File: src/rtl/dm_arb_pkg.sv
// Shared types and defaults for the two-master data-memory arbiter.
package dm_arb_pkg;

  localparam int DATA_W_DEF = 32;
  localparam int ADDR_W_DEF = 32;

  typedef enum logic [1:0] {
    ST_IDLE = 2'd0,
    ST_OWN0 = 2'd1,
    ST_OWN1 = 2'd2
  } arb_state_e;

endpackage

File: src/rtl/rr_pick2.sv
// Combinational 2-way round-robin pick: a lone requester wins, a tie goes to i_prio.
module rr_pick2 (
  input  logic [1:0] i_req,
  input  logic       i_prio,
  output logic [1:0] o_gnt
);

  // NOTE: o_gnt gets a default before the case so no path leaves it unassigned (no latch).
  always_comb begin
    o_gnt = 2'b00;
    case (i_req)
      2'b01:   o_gnt = 2'b01;
      2'b10:   o_gnt = 2'b10;
      2'b11:   o_gnt = i_prio ? 2'b10 : 2'b01;
      default: o_gnt = 2'b00;
    endcase
  end

endmodule

File: src/rtl/dm_arbiter.sv
// Two-master arbiter for the single-port data memory: round-robin with burst lock,
// MAX_HOLD anti-starvation and a registered ack/read-data return one cycle after acceptance.
module dm_arbiter
  import dm_arb_pkg::*;
#(
  parameter int DATA_W   = DATA_W_DEF,
  parameter int ADDR_W   = ADDR_W_DEF,
  parameter int MAX_HOLD = 8,
  parameter int CNT_W    = 4
) (
  input  logic              clk,
  input  logic              rst_n,
  input  logic              m0_req,
  input  logic              m0_we,
  input  logic              m0_lock,
  input  logic [ADDR_W-1:0] m0_addr,
  input  logic [DATA_W-1:0] m0_wdata,
  output logic              m0_gnt,
  output logic              m0_ack,
  output logic [DATA_W-1:0] m0_rdata,
  input  logic              m1_req,
  input  logic              m1_we,
  input  logic              m1_lock,
  input  logic [ADDR_W-1:0] m1_addr,
  input  logic [DATA_W-1:0] m1_wdata,
  output logic              m1_gnt,
  output logic              m1_ack,
  output logic [DATA_W-1:0] m1_rdata,
  output logic              mem_we,
  output logic [ADDR_W-1:0] mem_addr,
  output logic [DATA_W-1:0] mem_wdata,
  input  logic [DATA_W-1:0] mem_rdata
);

  arb_state_e       r_state, w_state_nxt;
  logic             r_prio, w_prio_nxt;
  logic [CNT_W-1:0] r_hold_cnt, w_hold_nxt;

  logic [1:0]  w_req, w_rr_gnt, w_gnt;
  logic        w_at_limit, w_keep0, w_keep1;
  logic        w_sel1, w_any, w_lock;
  arb_state_e  w_own;

  assign w_req      = {m1_req, m0_req};
  assign w_at_limit = (r_hold_cnt >= CNT_W'(MAX_HOLD));
  assign w_keep0    = (r_state == ST_OWN0) && m0_req && !(w_at_limit && m1_req);
  assign w_keep1    = (r_state == ST_OWN1) && m1_req && !(w_at_limit && m0_req);

  rr_pick2 u_rr (
    .i_req  (w_req),
    .i_prio (r_prio),
    .o_gnt  (w_rr_gnt)
  );

  // An owner keeps the bus until it drops req or hits the hold limit with the other waiting.
  always_comb begin
    w_gnt = w_rr_gnt;
    if (w_keep0)      w_gnt = 2'b01;
    else if (w_keep1) w_gnt = 2'b10;
    if (!rst_n)       w_gnt = 2'b00;
  end

  assign m0_gnt = w_gnt[0];
  assign m1_gnt = w_gnt[1];
  assign w_sel1 = w_gnt[1];
  assign w_any  = |w_gnt;
  assign w_lock = w_sel1 ? m1_lock : m0_lock;
  assign w_own  = w_sel1 ? ST_OWN1 : ST_OWN0;

  assign mem_we    = (w_gnt[0] & m0_we) | (w_gnt[1] & m1_we);
  assign mem_addr  = w_gnt[1] ? m1_addr  : (w_gnt[0] ? m0_addr  : '0);
  assign mem_wdata = w_gnt[1] ? m1_wdata : (w_gnt[0] ? m0_wdata : '0);

  always_comb begin
    w_state_nxt = r_state;
    w_prio_nxt  = r_prio;
    w_hold_nxt  = r_hold_cnt;
    if (w_any) begin
      w_prio_nxt = ~w_sel1;
      if (w_lock) begin
        w_state_nxt = w_own;
        if (r_state == w_own)
          w_hold_nxt = w_at_limit ? r_hold_cnt : r_hold_cnt + CNT_W'(1);
        else
          w_hold_nxt = CNT_W'(1);
      end else begin
        w_state_nxt = ST_IDLE;
        w_hold_nxt  = '0;
      end
    end else if ((r_state == ST_OWN0 && !m0_req) || (r_state == ST_OWN1 && !m1_req)) begin
      w_state_nxt = ST_IDLE;
      w_hold_nxt  = '0;
    end
  end

  // NOTE: state uses non-blocking assignments so every flop samples pre-edge values.
  always_ff @(posedge clk or negedge rst_n) begin
    if (!rst_n) begin
      r_state    <= ST_IDLE;
      r_prio     <= 1'b0;
      r_hold_cnt <= '0;
    end else begin
      r_state    <= w_state_nxt;
      r_prio     <= w_prio_nxt;
      r_hold_cnt <= w_hold_nxt;
    end
  end

  always_ff @(posedge clk or negedge rst_n) begin
    if (!rst_n) begin
      m0_ack   <= 1'b0;
      m1_ack   <= 1'b0;
      m0_rdata <= '0;
      m1_rdata <= '0;
    end else begin
      m0_ack <= w_gnt[0];
      m1_ack <= w_gnt[1];
      if (w_gnt[0] && !m0_we) m0_rdata <= mem_rdata;
      if (w_gnt[1] && !m1_we) m1_rdata <= mem_rdata;
    end
  end

endmodule

File: config.mk
export PLATFORM = asap7
export DESIGN_NAME = dm_arbiter
export DESIGN_NICKNAME = d
export VERILOG_FILES = /design/src/rtl/dm_arb_pkg.sv /design/src/rtl/rr_pick2.sv /design/src/rtl/dm_arbiter.sv
export SDC_FILE = /design/constraint.sdc
export NUM_CORES = 1
export LEC_CHECK = 0
export BUFFER_PORTS_ARGS = -buffer_cell BUFx2_ASAP7_75t_R
export CORE_MARGIN = 0.75
export CORE_UTILIZATION = 45
export CORNER = BC
export DETAILED_ROUTE_END_ITERATION = 16
export PLACE_DENSITY = 0.83
export RECOVER_POWER = 100
export SLEW_MARGIN = 25
export SYNTH_ARGS = -nofsm -noshare
export SYNTH_HDL_FRONTEND = slang
export SYNTH_SLANG_ARGS = --single-unit
File: constraint.sdc
# times in ps, capacitances in fF
create_clock -name clk -period 290 [get_ports clk]
set_input_delay 43.5 -clock clk [delete_from_list [all_inputs] [get_ports clk]]
set_output_delay 43.5 -clock clk [all_outputs]
set_load 0.5 [all_outputs]
**Yosys cells after proc, flatten, opt, wreduce, memory -nomap -nowiden**

Cells that the tools add are included.

- $add $sub $neg: 1
- Magnitude comparators: 1
- Equality and inequality tests: 7
- Mux-type cells: 19
- Bitwise logic cells: 4
- Reduce and logical (&&, ||, !) cells: 20

Operators with widths:

| operator | count |
|---|---|
| 32-bit two-way mux | 4 |
| 4-bit two-way mux | 5 |
| 2-bit two-way mux | 8 |
| 1-bit logical AND | 10 |
| 2-bit equality test (second input constant) | 3 |
| 1-bit logical NOT | 6 |
| 2-bit case mux with 3 select lines | 1 |
| 4-bit by 1-bit adder with 4-bit output (second input constant) | 1 |
| 2-bit by 1-bit equality test with 1-bit output (second input constant) | 2 |
| 4-bit greater-or-equal comparator (second input constant) | 1 |
| 4-bit != test (second input constant) | 1 |
| 1-bit AND | 2 |
| 2-bit equality test | 1 |
| 2-bit AND reduction | 1 |
| 2-bit nonzero test | 1 |
| 2-bit OR reduction | 1 |
| 1-bit logical OR | 1 |
| 1-bit two-way mux | 1 |
| 1-bit NOT | 1 |
| 1-bit bitwise OR | 1 |

- Bits in registers: 73
- Input port bits: 168
- Output and inout port bits: 133
- Logic and storage cells: 59

**Logic depth before layout (Yosys ltp)**

- Depth in word-level cells: 12
- Depth in mapped cells: 9
- Gate-level depth less buffers: 6

**Hierarchy**

Synthesis repeated with hierarchy kept, for this count alone.

- Cell total of the unflattened synthesis: 424
- Area total of the unflattened synthesis: 57.299 um^2

By module, submodules not included:

| module | times used | cells each | area an instance (um^2) | sequential area each (um^2) |
|---|---|---|---|---|
| dm_arbiter | 1 | 421 | 57.022 | 27.673 |
| rr_pick2 | 1 | 3 | 0.277 | 0.000 |

**Least setup slack after synthesis**

No wires, ideal clock.

- Path kind: flip-flop to output port
- From: register r_hold_cnt[3]
- To: output port mem_wdata[14]
- Data arrival time: 199.2 ps
- Data required time: 246.5 ps
- Slack: 47.3 ps
- Cell stages (with the launch flop): 8
- Buffers on the path: 3
- Cells stage by stage: DFFASRHQNx1 -> AND2x2 -> AO32x2 -> OA211x2 -> BUFx6f -> BUFx3 -> BUFx2 -> AO22x1

- Longest elaborated chain between the ends: 9
- Elaborated cells between the ends (all ways): 12
- Those cells by class: 1 x order compare; 5 x mux; 6 x reduce/logical

Ends and longest elaborated chain:

| what | line | source |
|---|---|---|
| from (decl) | dm_arbiter.sv:37 | `logic [CNT_W-1:0] r_hold_cnt, w_hold_nxt;` |
| from (signal assigned) | dm_arbiter.sv:105 | `r_hold_cnt <= w_hold_nxt;` |
| 4-bit greater-or-equal comparator (*) | dm_arbiter.sv:45 | `assign w_at_limit = (r_hold_cnt >= CNT_W'(MAX_HOLD));` |
| 1-bit logical AND | dm_arbiter.sv:47 | `assign w_keep1 = (r_state == ST_OWN1) && m1_req && !(w_at_limit && m0_req);` |
| 1-bit logical NOT | dm_arbiter.sv:47 |  |
| 1-bit logical AND | dm_arbiter.sv:47 |  |
| 2-bit two-way mux | dm_arbiter.sv:59 | `else if (w_keep1) w_gnt = 2'b10;` |
| 2-bit two-way mux (*) | dm_arbiter.sv:58 | `if (w_keep0) w_gnt = 2'b01;` |
| 2-bit two-way mux (*) | dm_arbiter.sv:60 | `if (!rst_n) w_gnt = 2'b00;` |
| 32-bit two-way mux | dm_arbiter.sv:72 | `assign mem_wdata = w_gnt[1] ? m1_wdata : (w_gnt[0] ? m0_wdata : '0);` |
| 32-bit two-way mux (*) | dm_arbiter.sv:72 |  |
| to (decl) | dm_arbiter.sv:31 | `output logic [DATA_W-1:0] mem_wdata,` |

Mark *: on every way between the ends. The rest lies on a longest branch, timed or not.

**Worst setup path in the final report**

- From: register r_hold_cnt[3]
- To: output port mem_wdata[2]

Same word-level chain as after synthesis.

==> reports/summary.json <==
{
  "job": {
    "drv.max_cap_violation_count": 0
  },
  "timing": {
    "grt_setup_unrepaired": "true",
    "maxSlewHeadroom_pct": 23.4,
    "finalCriticalPeriod_ps": 293,
    "fmax_ghz": 3.42,
    "fin_skew_ps": 3.68,
    "finalCritPeriodShare_pct": 101,
    "final_max_slew_viol_count": 0,
    "final.hold.worst_slack_ps": 4.13,
    "finalHoldViolations": 0,
    "max_slew.worst_pin.slew_ps": 245,
    "finalSetupViolCount": 18,
    "min_setup_slack_post_route_ps": -2.80
  },
  "power": {
    "power_per_cell_area_mw_per_mm2": 17600,
    "leakage_nw": 44.9,
    "switching_part_of_the_total_pct": 31.9,
    "p_seq_share_pct": 37.9,
    "p_switching_w": 0.000507,
    "internal_power_w": 0.00108,
    "comb_power_share_pct": 46.9,
    "highest_ir_drop_seen_on_vdd_uv": 5790,
    "power.clock.fraction_pct": 15.2
  },
  "clock_tree": {
    "clkLatencyLatePin_ps": 47,
    "cts.htree.levels": 3,
    "clock-root-buffer": "BUFx4_ASAP7_75t_R",
    "tritoncts.num_buffers": 9,
    "cts_max_path_buffers": 2,
    "cts_tree": "built",
    "clkSinkCount": 73,
    "worst_setup_hold_path_clk_slew_ps": 19
  },
  "grt": {
    "gr-usage-all-layers_pct": 13.1,
    "number_of_global_route_vias_before_repair": 5561,
    "grt_start_max_net_pins": 71,
    "grt_pass1_wl_mm": 2.74,
    "globalRoute.totalOverflow": 0
  },
  "die": {
    "floorplan.initialDensity_pct": 45.6,
    "dieArea_um2": 168,
    "std_cell_rows": 42,
    "die_width_um": 13.0,
    "ios": 301,
    "die-height_um": 13.0,
    "design.core.area_um2": 130
  },
  "drt": {
    "postRouteWirelength_mm": 1.89,
    "routed_wire_length_per_instance_um": 2.12,
    "detail_route.drc_violations": 0,
    "detailedRoute.firstPassIterationCount": 4,
    "final_antenna_net_count": 0,
    "dr_total_vias": 5745,
    "starting_drt_drc_count": 184,
    "vias_per_cell": 6.44
  },
  "placement": {
    "finalWeightedCongestion": 0.652,
    "detailedPlacementHpwl_mm": 1.44,
    "place_ws_ps": 36.3,
    "port_buffers": 300,
    "placed_cell_area_um2": 84.5
  },
  "critical_path": {
    "critPathLaunchType": "flip-flop",
    "crit_family": "compound AO/OA/AOI/OAI gates",
    "setup.worst_path.end_class": "output port",
    "critical_path_start_end_classification": "flip-flop to output port",
    "required_ps": 247,
    "maximum_fanout_encountered_on_the_critical_timing_path": 6,
    "cp_slowest_cell": "DFFASRHQNx1_ASAP7_75t_R",
    "path_buf_inv": 3,
    "crit_chain": "AND2x2 > AO32x2 > OA211x2 > BUFx6f > BUFx12f > AO22x2 > BUFx3",
    "cp_slowest_stage_delay_ps": 49,
    "worst_ep_arrival_time_ps": 249
  },
  "synthesis": {
    "syn_area_per_cell_um2": 0.141,
    "ys_types": 28,
    "synth_xor_xnor_area_share_pct": 0,
    "largest_family_of_logic_cells_by_synthesized_area": "compound AO/OA/AOI/OAI gates",
    "postSynthRegisterBits": 73,
    "synth.cell_area_um2": 59.2,
    "synth.yosys.warnings": 1,
    "post_synth_and_or_nand_nor_area_fraction_pct": 8.00,
    "synth_adder_area_share_pct": 0,
    "synth_compound_area_share_pct": 33.9,
    "synthesis.instances": 419,
    "seq_total_area_yosys_pct": 46.7
  },
  "status": {
    "failed_checks": "negative setup slack",
    "run_status": "finished, violations left"
  },
  "layout": {
    "area_added_between_synthesis_and_finish_pct": 52.6,
    "antennaDiodeCount": 0,
    "finish.net_count": 971,
    "layout.cell_area.non_filler_um2": 90.4,
    "post_route_cells_drive_above_1_share_pct": 56.8
  },
  "worst_hold_path": {
    "min-delay-path-class": "input pin to asynchronous set/reset pin"
  }
}
==> kinds of logic (layout without fill, tap and decap cells) <==
group,Yosys count,in the layout
buf+inv,112,429
compound gates,180,180
other cells,1,73
simple gates,53,53
flops,73,73
==> cells in the mapped netlist <==
master	count	area share, %
AO22x1_ASAP7_75t_R	66	15
AO22x2_ASAP7_75t_R	1	0.25
OA211x2_ASAP7_75t_R	3	0.59
AO32x2_ASAP7_75t_R	1	0.22
AND4x1_ASAP7_75t_R	1	0.17
OA21x2_ASAP7_75t_R	37	6.4
NAND2x1_ASAP7_75t_R	8	1.2
AND3x1_ASAP7_75t_R	4	0.59
AND2x4_ASAP7_75t_R	1	0.25
AO211x2_ASAP7_75t_R	1	0.39
BUFx6f_ASAP7_75t_R	2	0.49
AOI211x1_ASAP7_75t_R	1	0.30
AO32x1_ASAP7_75t_R	2	0.39
AO21x1_ASAP7_75t_R	42	6.2
TIEHIx1_ASAP7_75t_R	1	0.074
DFFASRHQNx1_ASAP7_75t_R	73	47
AO21x2_ASAP7_75t_R	24	4.1
BUFx12f_ASAP7_75t_R	3	1.3
BUFx4f_ASAP7_75t_R	2	0.39
OAI21x1_ASAP7_75t_R	1	0.20
AND2x2_ASAP7_75t_R	2	0.30
BUFx2_ASAP7_75t_R	23	2.8
INVx1_ASAP7_75t_R	79	5.8
AOI21x1_ASAP7_75t_R	1	0.20
OR3x1_ASAP7_75t_R	3	0.44
BUFx3_ASAP7_75t_R	3	0.44
OR4x1_ASAP7_75t_R	2	0.34
NOR2x1_ASAP7_75t_R	32	4.7
==> worst reg2reg max path, stage delays in order (launching register included) <==
cell and delay, ps:
DFFASRHQNx1_ASAP7_75t_R 49, AND2x2_ASAP7_75t_R 20, AO32x2_ASAP7_75t_R 29, OA211x2_ASAP7_75t_R 34, BUFx6f_ASAP7_75t_R 20, BUFx3_ASAP7_75t_R 15, AND2x4_ASAP7_75t_R 19, BUFx3_ASAP7_75t_R 39
NOR2x1_ASAP7_75t_R 12, AO21x2_ASAP7_75t_R 13
==> state kept, by name, indices dropped and copies added, names as in the netlist <==
name        count
r_hold_cnt      4
r_prio          1
m0_rdata       32
m0_ack          1
m1_rdata       32
r_state         2
m1_ack          1
==> metal layers <==
metal / track usage (%) / wire [um] / up-vias
M7: 0 / 0 / -
M6: 0 / 0 / 0
M5: 6.20 / 134 / 0
M4: 8.28 / 298 / 177
M3: 25.9 / 889 / 571
M2: 24.5 / 566 / 2884
M1: - / - / 2113
==> what timing repair did <==
action,4_1_cts,5_1_grt
setup buffers,7,7
gates cloned,4,4
pin swaps,3,14
hold buffers,1,0
hold endpoints to repair,3,0
gates resized for setup,33,71
setup endpoints to repair,65,65
==> cell type report <==
cell class | instances | area, um^2
Fill cell | 681 | 39.4
Multi-Input combinational cell | 233 | 25.4
Tap cell | 84 | 2.45
Inverter | 79 | 3.47
Timing Repair Buffer | 334 | 26.7
Clock buffer | 10 | 0.991
Clock inverter | 6 | 0.525
Sequential cell | 73 | 27.7
Tie cell | 73 | 3.19
==> power by group through the flow <==
stage	logic (W)	registers [W]	clock network, W
detailed placement	0.000676	0.000611	0
CTS	0.000708	0.000601	0.000245
global placement	0.000669	0.000609	0
global route	0.000777	0.000608	0.000254
finish	0.000744	0.000601	0.000241
floorplan	0.000413	0.000602	0
==> cell usage in the layout (no fill, tap or decap), types with 28 or more instances in the layout <==
| master | instances |
|---|---|
| AO21x1_ASAP7_75t_R | 42 |
| AO22x1_ASAP7_75t_R | 28 |
| AO22x2_ASAP7_75t_R | 39 |
| BUFx2_ASAP7_75t_R | 270 |
| BUFx3_ASAP7_75t_R | 50 |
| DFFASRHQNx1_ASAP7_75t_R | 73 |
| INVx1_ASAP7_75t_R | 78 |
| NOR2x1_ASAP7_75t_R | 32 |
| OA21x2_ASAP7_75t_R | 37 |
| TIEHIx1_ASAP7_75t_R | 73 |
==> per-stage QoR <==
step | setup TNS [ps] | instances | power (W) | util (%)
floorplan | 0 | 491 | 0.00101 | -
global placement | 0 | 853 | 0.00128 | 65.1
detailed placement | 0 | 853 | 0.00129 | 65.1
CTS | -32.9 | 881 | 0.00155 | 67.7
global route | -329 | 892 | 0.00164 | 69.6
finish | -19.7 | 892 | 0.00159 | 69.6
==> final timing paths <==
check                      slack (ps)     startpoint            to  cells after the start
max reg2reg                        28  r_hold_cnt[3]  m1_rdata[30]                      9
max in group asynchronous         160          rst_n   m1_rdata[7]                      3
min reg2reg                        43         r_prio        r_prio                      1
min in group clk                    8  mem_rdata[12]  m1_rdata[12]                      2
max                                -3  r_hold_cnt[3]  mem_wdata[2]                      7
min                                 4          rst_n        r_prio                      2
No activity file was read; power rests on OpenSTA's default activity.
